<file path="src/rtl/instr_sequencer.sv">
// Fetch/execute sequencer: fetches instructions over a req/ack handshake, presents each
// for one execute cycle, and owns the program counter, halt state and fetch-timeout fault.
module instr_sequencer #(
    parameter int ADDR_W   = 8,
    parameter int INSTR_W  = 9,
    parameter int WAIT_MAX = 15
) (
    input  logic               Clk,
    input  logic               Rst,
    input  logic               i_Run,
    input  logic               i_Step,
    output logic               o_Mem_Req,
    output logic [ADDR_W-1:0]  o_Mem_Addr,
    input  logic               i_Mem_Ack,
    input  logic [INSTR_W-1:0] i_Mem_Data,
    output logic [INSTR_W-1:0] o_Instruction,
    output logic               o_Exec,
    output logic               o_Flag_En,
    input  logic               i_Jump_Taken,
    input  logic [ADDR_W-1:0]  i_Jump_Addr,
    output logic [ADDR_W-1:0]  o_PC,
    output logic               o_Halted,
    output logic               o_Fault
);

    localparam int CNT_W = 4;
    localparam logic [INSTR_W-1:0] HALT_OP = '1;
    localparam logic [2:0]         MATH_OP = 3'b101;

    typedef enum logic [2:0] {
        IDLE,
        FETCH,
        EXEC,
        HALT,
        FAULT
    } state_t;

    state_t             state_q, state_d;
    logic [ADDR_W-1:0]  pc_q, pc_d;
    logic [INSTR_W-1:0] instr_q, instr_d;
    logic [CNT_W-1:0]   cnt_q, cnt_d;
    logic               memReq_q, memReq_d;
    logic               exec_q, exec_d;
    logic               flagEn_q, flagEn_d;
    logic               halted_q, halted_d;
    logic               fault_q, fault_d;

    always_comb begin
        state_d = state_q;
        pc_d    = pc_q;
        instr_d = instr_q;
        cnt_d   = cnt_q;
        case (state_q)
            IDLE: begin
                if (i_Run || i_Step) begin
                    state_d = FETCH;
                    cnt_d   = '0;
                end
            end
            // The counter holds the number of ack-less cycles already spent, so the
            // WAIT_MAX-th consecutive cycle without an ack is the last one allowed.
            FETCH: begin
                if (i_Mem_Ack) begin
                    instr_d = i_Mem_Data;
                    cnt_d   = '0;
                    state_d = EXEC;
                end else if (cnt_q == CNT_W'(WAIT_MAX - 1)) begin
                    state_d = FAULT;
                end else begin
                    cnt_d = cnt_q + CNT_W'(1);
                end
            end
            EXEC: begin
                if (instr_q == HALT_OP) begin
                    state_d = HALT;
                end else begin
                    pc_d    = i_Jump_Taken ? i_Jump_Addr : pc_q + ADDR_W'(1);
                    state_d = i_Run ? FETCH : IDLE;
                end
            end
            default: begin
            end
        endcase

        memReq_d = (state_d == FETCH);
        exec_d   = (state_d == EXEC);
        flagEn_d = (state_d == EXEC) && (instr_d[INSTR_W-1 -: 3] == MATH_OP);
        halted_d = (state_d == HALT);
        fault_d  = (state_d == FAULT);
    end

    // Outputs are registered alongside the state so they change only on clock edges
    // (or immediately on reset).
    always_ff @(posedge Clk or negedge Rst) begin
        if (!Rst) begin
            state_q  <= IDLE;
            pc_q     <= '0;
            instr_q  <= '0;
            cnt_q    <= '0;
            memReq_q <= 1'b0;
            exec_q   <= 1'b0;
            flagEn_q <= 1'b0;
            halted_q <= 1'b0;
            fault_q  <= 1'b0;
        end else begin
            state_q  <= state_d;
            pc_q     <= pc_d;
            instr_q  <= instr_d;
            cnt_q    <= cnt_d;
            memReq_q <= memReq_d;
            exec_q   <= exec_d;
            flagEn_q <= flagEn_d;
            halted_q <= halted_d;
            fault_q  <= fault_d;
        end
    end

    assign o_Mem_Req     = memReq_q;
    assign o_Mem_Addr    = pc_q;
    assign o_PC          = pc_q;
    assign o_Instruction = instr_q;
    assign o_Exec        = exec_q;
    assign o_Flag_En     = flagEn_q;
    assign o_Halted      = halted_q;
    assign o_Fault       = fault_q;

endmodule
</file>
<file path="config.mk">
export PLATFORM = asap7
export DESIGN_NAME = instr_sequencer
export DESIGN_NICKNAME = d
export VERILOG_FILES = /design/src/rtl/instr_sequencer.sv
export SDC_FILE = /design/constraint.sdc
export NUM_CORES = 1
export LEC_CHECK = 0
export BUFFER_PORTS_ARGS = -buffer_cell BUFx2_ASAP7_75t_R
export CAP_MARGIN = 20
export CORE_MARGIN = 1.2
export CORE_UTILIZATION = 30
export CORNER = WC
export DETAILED_ROUTE_END_ITERATION = 6
export GPL_TIMING_DRIVEN = 1
export PLACE_DENSITY = 0.59
export SYNTH_ARGS = -nofsm -noshare
export SYNTH_HDL_FRONTEND = slang
export SYNTH_SLANG_ARGS = --single-unit
</file>
<file path="constraint.sdc">
# times in ps, capacitances in fF
create_clock -name Clk -period 520 [get_ports Clk]
set_clock_uncertainty 10 [all_clocks]
set_input_delay 156 -clock Clk [delete_from_list [all_inputs] [get_ports Clk]]
set_output_delay 156 -clock Clk [all_outputs]
set_load 1 [all_outputs]
</file>
Word-level counts from Yosys, hierarchy flattened
Cells that the tools add are included.
{"block": "word_totals", "regBits": 29, "wordCells": 44, "out_inout_bits": 30, "in_bits": 23}
{"block": "classes", "n_reduce_logical": 7, "n_bitwise": 1, "addsub": 2, "muxes": 13, "eq_ne": 11}
{"cell": "9-bit 2-to-1 mux", "count": 2}
{"cell": "4-bit 2-to-1 mux", "count": 3}
{"cell": "3-bit by 2-bit equality test with 1-bit output (second input constant)", "count": 3}
{"cell": "9-bit equality test (second input constant)", "count": 1}
{"cell": "3-bit 2-to-1 mux", "count": 3}
{"cell": "3-bit case mux with 3 select lines", "count": 1}
{"cell": "8-bit by 1-bit adder with 8-bit output (second input constant)", "count": 1}
{"cell": "8-bit 2-to-1 mux", "count": 1}
{"cell": "4-bit case mux with 2 select lines", "count": 1}
{"cell": "3-bit by 1-bit equality test with 1-bit output (second input constant)", "count": 2}
{"cell": "3-bit equality test (second input constant)", "count": 2}
{"cell": "4-bit by 1-bit adder with 4-bit output (second input constant)", "count": 1}
{"cell": "4-bit equality test (second input constant)", "count": 1}
{"cell": "2-bit AND reduction", "count": 2}
{"cell": "3-bit logical NOT", "count": 1}
{"cell": "3-bit != test (second input constant)", "count": 1}
{"cell": "3-bit AND reduction", "count": 1}
{"cell": "2-bit 2-to-1 mux", "count": 1}
{"cell": "2-bit != test (second input constant)", "count": 1}
{"cell": "2-bit nonzero test", "count": 1}
{"cell": "1-bit logical AND", "count": 1}
{"cell": "1-bit logical OR", "count": 1}
{"cell": "1-bit 2-to-1 mux", "count": 1}
{"cell": "1-bit inverter", "count": 1}

Depth between registers and ports, before layout
{"block": "depth", "ltp_word": 6, "depth_mapped": 6, "ltp_nobuf": 5}

Least setup slack after synthesis
OpenSTA, ideal clock, no wires.
{"block": "synth_path", "path_kind": "register to register", "startpoint": "register pc_q[1], in the netlist o_Mem_Addr[1]", "endpoint": "register pc_q[7], in the netlist o_Mem_Addr[7]", "synth_period_minus_slack_ps": 386.6, "n_path_buf": 1, "path_slack_ps": 133.4, "required_time_ps": 497.8, "path_stages_with_launch": 6, "setup_ps": 12.2, "arrival_time_ps": 364.4, "path_cell_list": "DFFASRHQNx1 -> OR5x1 -> BUFx3 -> OR5x1 -> OA21x2 -> OA22x2"}
{"block": "synth_between", "elab_chain_cells": 2}
{"element": "start: declaration", "line": "39", "text": "logic [ADDR_W-1:0] pc_q, pc_d;"}
{"element": "start signal: assignment", "line": "107", "text": "pc_q <= pc_d;"}
{"element": "8-bit by 1-bit adder with 8-bit output", "line": "77", "text": "pc_d = i_Jump_Taken ? i_Jump_Addr : pc_q + ADDR_W'(1);"}
{"element": "8-bit 2-to-1 mux", "line": "77"}
No other way between the ends.
A chain may end at the register's enable or synchronous reset.

Final worst setup path
{"block": "layout_path", "startpoint": "register pc_q[0], in the netlist o_Mem_Addr[0]", "endpoint": "output port o_Mem_Addr[0]"}
{"element": "end: declaration", "line": "13", "text": "output logic [ADDR_W-1:0] o_Mem_Addr,"}
No word-level cell between the ends.

==> results.txt <==
* Status: complete, no violations
- For this run, design rule violations remaining after detail routing come to 0.
- The count of nets left with antenna violations once routing finished came out at 0.
- Fraction of layout instances using a drive strength above 1: 0.4120
* Kind of capture point of the worst setup path: output port
* Most frequent standard cell in the layout excluding fill and tap cells: BUFx2_ASAP7_75t_R
* Post-layout min period: 458.3 ps
- Most frequent cells in the layout: 60 x BUFx2_ASAP7_75t_R, 34 x INVx1_ASAP7_75t_R, 29 x DFFASRHQNx1_ASAP7_75t_R, 29 x TIEHIx1_ASAP7_75t_R
- Hold timing on the final database bottoms out at a slack of approximately 90 ps.
* Total wire length: 492 um
- Clock-pin slew on the worst setup and hold paths: between 40 and 50 ps
* First drt pass iteration count: 4
- M3 wire length: around 220 um
- In the synthesized netlist the dominant register cell turns out to be DFFASRHQNx1_ASAP7_75t_R.
- In this run the clock root is driven by a BUFx2_ASAP7_75t_R.
- Clock tree synthesis inserted a total of 5 buffers.
- Total routing resource utilization after global routing: 0.04730
- For this run, the number of Yosys warnings is 1.
* Net total in the final layout: around 270
- The clock reaches the later pin of the worst-skew pair after around 74 ps.
- The floorplan step defined a die boundary enclosing roughly 130 um^2.
* # resized after CTS: 0
* H-tree Lvls: 2
* Inserted Diodes: 0
- Wire length on M4: roughly 60 um
- The first global-routing pass estimated 774 um of wire.
* Clock tree from TritonCTS: done
- For this design the ratio of total power to cell area is about 2500 nW/um^2.
* # IOs: 53
- In this run the top signal layer used is M5.
- Die span in y: roughly 11 um
* Sum of net half-perimeters after detailed placement: 372.6 um
* Number of endpoints failing setup at the final stage: 0
- Average size of a mapped cell: between 0.1 and 0.15 um^2
- Area of the mapped netlist: about 24 um^2
- For this design the static power due to leakage is between 300 and 400 nW.
- Timing would allow up to ~2200 MHz.
- Routed vias/inst: around 5.8
- IR analysis of the VDD net gives a maximum drop of between 0.6 and 0.7 mV.
- The floorplan step set the die width to ~11 um.
- Arrival time worst endpoint: a little under 300 ps
- Post-synth cell types: 33
* Ratio of final minimum period to clock period: 0.8814
- Sequential-to-total area share from yosys stat: 0.4529
- Largest net degree at the start of global routing: 30
- Req. time, crit path: 354 ps
- Row generation in the floorplan step produced 32 rows.
- For this run, asynchronously set or reset flops after synthesis account for 1.000.
- In this run the deepest clock path goes through 2 buffers.
* Register bit count reported by yosys: 29
- Total routed wire length on the M2 layer: between 150 and 200 um
* Grt total ovfl: 0
- For the final routed database, the setup TNS stands at 0 ps.
- Post-place setup slack: about 95 ps
* Launching element type of the critical path: flip-flop
* Final setup margin: about 60 ps
- By startpoint and endpoint, the worst setup path is classified as flip-flop to output port.
- Unrepaired setup endpoints after global routing: false
- For this design, the CTS-stage hold fixing added 0 buffers.
- Average wire length per cell after detail routing: 1.567 um
* Number of sinks on the clock net: 29
* Routability congestion estimate: approximately 0.52
- Critical Path Fanout Max: 6
- Detailed Route Iter0 Violations: 87
* Worst min path class: flip-flop to flip-flop
- Max-slew violation count: 0
* Number of instances in the synthesized netlist: ~180
- Vias in the first global route: between 1,500 and 2,000
- Once the clock tree was built, the setup fixing pass inserted 0 buffers.
* Input/output buffers: 52
- The area growth from synthesis to layout is 26.73%.
- The initial utilization of the core area, before any placement, comes to 0.3153.
* Slew margin rel.: 0.3698
* Slew at the pin with the worst max-slew slack: 201.7 ps
- Floorplan Core Area: around 77 um^2
- Count of max-cap constraint violations: 0
* Routed vias: 1,810
- Hold Violations, Final: 0
==> per-layer routing <==
| metal | track usage | up-vias |
|---|---|---|
| M4 | 0.02476 | 25 |
| M6 | 0 | 0 |
| M3 | 0.08273 | 94 |
| M1 | - | 697 |
| M5 | 0.02170 | 0 |
| M7 | 0 | - |
| M2 | 0.1044 | 994 |
==> cell usage after synthesis (2+ instances only) <==
master                    n  area share
DFFASRHQNx1_ASAP7_75t_R  29        0.45
OA21x2_ASAP7_75t_R        9       0.038
NOR2x1_ASAP7_75t_R        3       0.011
OR4x1_ASAP7_75t_R         4       0.017
OAI22x1_ASAP7_75t_R       5       0.030
OR5x1_ASAP7_75t_R         2      0.0096
OA22x2_ASAP7_75t_R        3       0.018
OAI21x1_ASAP7_75t_R       3       0.014
AND2x2_ASAP7_75t_R       10       0.036
AOI21x1_ASAP7_75t_R       2      0.0096
OR3x1_ASAP7_75t_R         9       0.032
BUFx3_ASAP7_75t_R         4       0.014
NAND2x1_ASAP7_75t_R       2      0.0072
NOR3x1_ASAP7_75t_R        3       0.020
AND3x1_ASAP7_75t_R        5       0.018
AO21x1_ASAP7_75t_R       10       0.036
BUFx2_ASAP7_75t_R        12       0.036
INVx1_ASAP7_75t_R        34       0.061
OR2x2_ASAP7_75t_R         4       0.014
AND4x1_ASAP7_75t_R        3       0.013
OA211x2_ASAP7_75t_R       8       0.038
==> power breakdown <==
group / total [mW] / switching, mW / internal, mW
sequential: 0.0359 / 0.000501 / 0.0354
combinational: 0.00975 / 0.00543 / 0.00407
clock: 0.0327 / 0.0179 / 0.0148
==> sequential cells by signal (all words and copies together), names as in the netlist <==
| register | count |
|---|---|
| cnt_q | 4 |
| o_Exec | 1 |
| o_Fault | 1 |
| o_Flag_En | 1 |
| o_Halted | 1 |
| o_Instruction | 9 |
| o_Mem_Addr | 8 |
| o_Mem_Req | 1 |
| state_q | 3 |
==> final timing paths <==
| path | endpoint | slack (ps) | start | cells past startpoint |
|---|---|---|---|---|
| worst max register to register | o_Mem_Addr[7]$_DFFE_PN0P_ | 111 | o_Instruction[8]$_DFF_PN0_ | 4 |
| min in group asynchronous | o_Mem_Addr[4]$_DFFE_PN0P_ | 102 | Rst | 1 |
| worst min register to register | o_Mem_Addr[3]$_DFFE_PN0P_ | 88 | o_Mem_Addr[3]$_DFFE_PN0P_ | 1 |
| max in group asynchronous | o_Instruction[6]$_DFF_PN0_ | 349 | Rst | 1 |
| worst max-delay path | o_Mem_Addr[0] | 62 | o_Mem_Addr[0]$_DFFE_PN0P_ | 2 |
| worst min-delay path | o_Mem_Addr[3]$_DFFE_PN0P_ | 88 | o_Mem_Addr[3]$_DFFE_PN0P_ | 1 |
==> cell families (layout without fill, tap and decap cells) <==
kind of cell | count (synthesis) | after routing | share of synthesized area
and+or+nand+nor | 49 | 49 | 0.2060
other | 1 | 29 | 0.001802
DFF | 29 | 29 | 0.4529
AOI/OAI and AO/OA | 45 | 45 | 0.2186
buffers and inverters | 51 | 97 | 0.1141
xor gates and xnor gates | 1 | 1 | 0.006607
==> worst max-delay path: stages (launching register included) <==
cell and delay, ps:
DFFASRHQNx1_ASAP7_75t_R 126, INVx1_ASAP7_75t_R 50, BUFx2_ASAP7_75t_R 41
==> layout make-up <==
cell class,instances,area [um^2]
Fill cell,433,46.22
Clock buffer,7,0.6124
Timing Repair Buffer,54,3.937
Inverter,35,1.545
Clock inverter,1,0.07290
Tie cell,29,1.268
Tap cell,64,1.866
Sequential cell,29,10.99
Multi-Input combinational cell,95,10.47
==> stage by stage <==
step | power, mW | cells | util | instance area [um^2]
2_1_floorplan | 0.04186 | 204 | - | 25.50
3_3_place_gp | 0.04687 | 306 | 0.3907 | 30.08
3_5_place_dp | 0.04689 | 306 | 0.3907 | 30.08
4_1_cts | 0.07977 | 314 | 0.3996 | 30.76
5_1_grt | 0.08233 | 314 | 0.3996 | 30.76
6_report | 0.07835 | 314 | 0.3996 | 30.76
(Power assumes the default switching activity.)
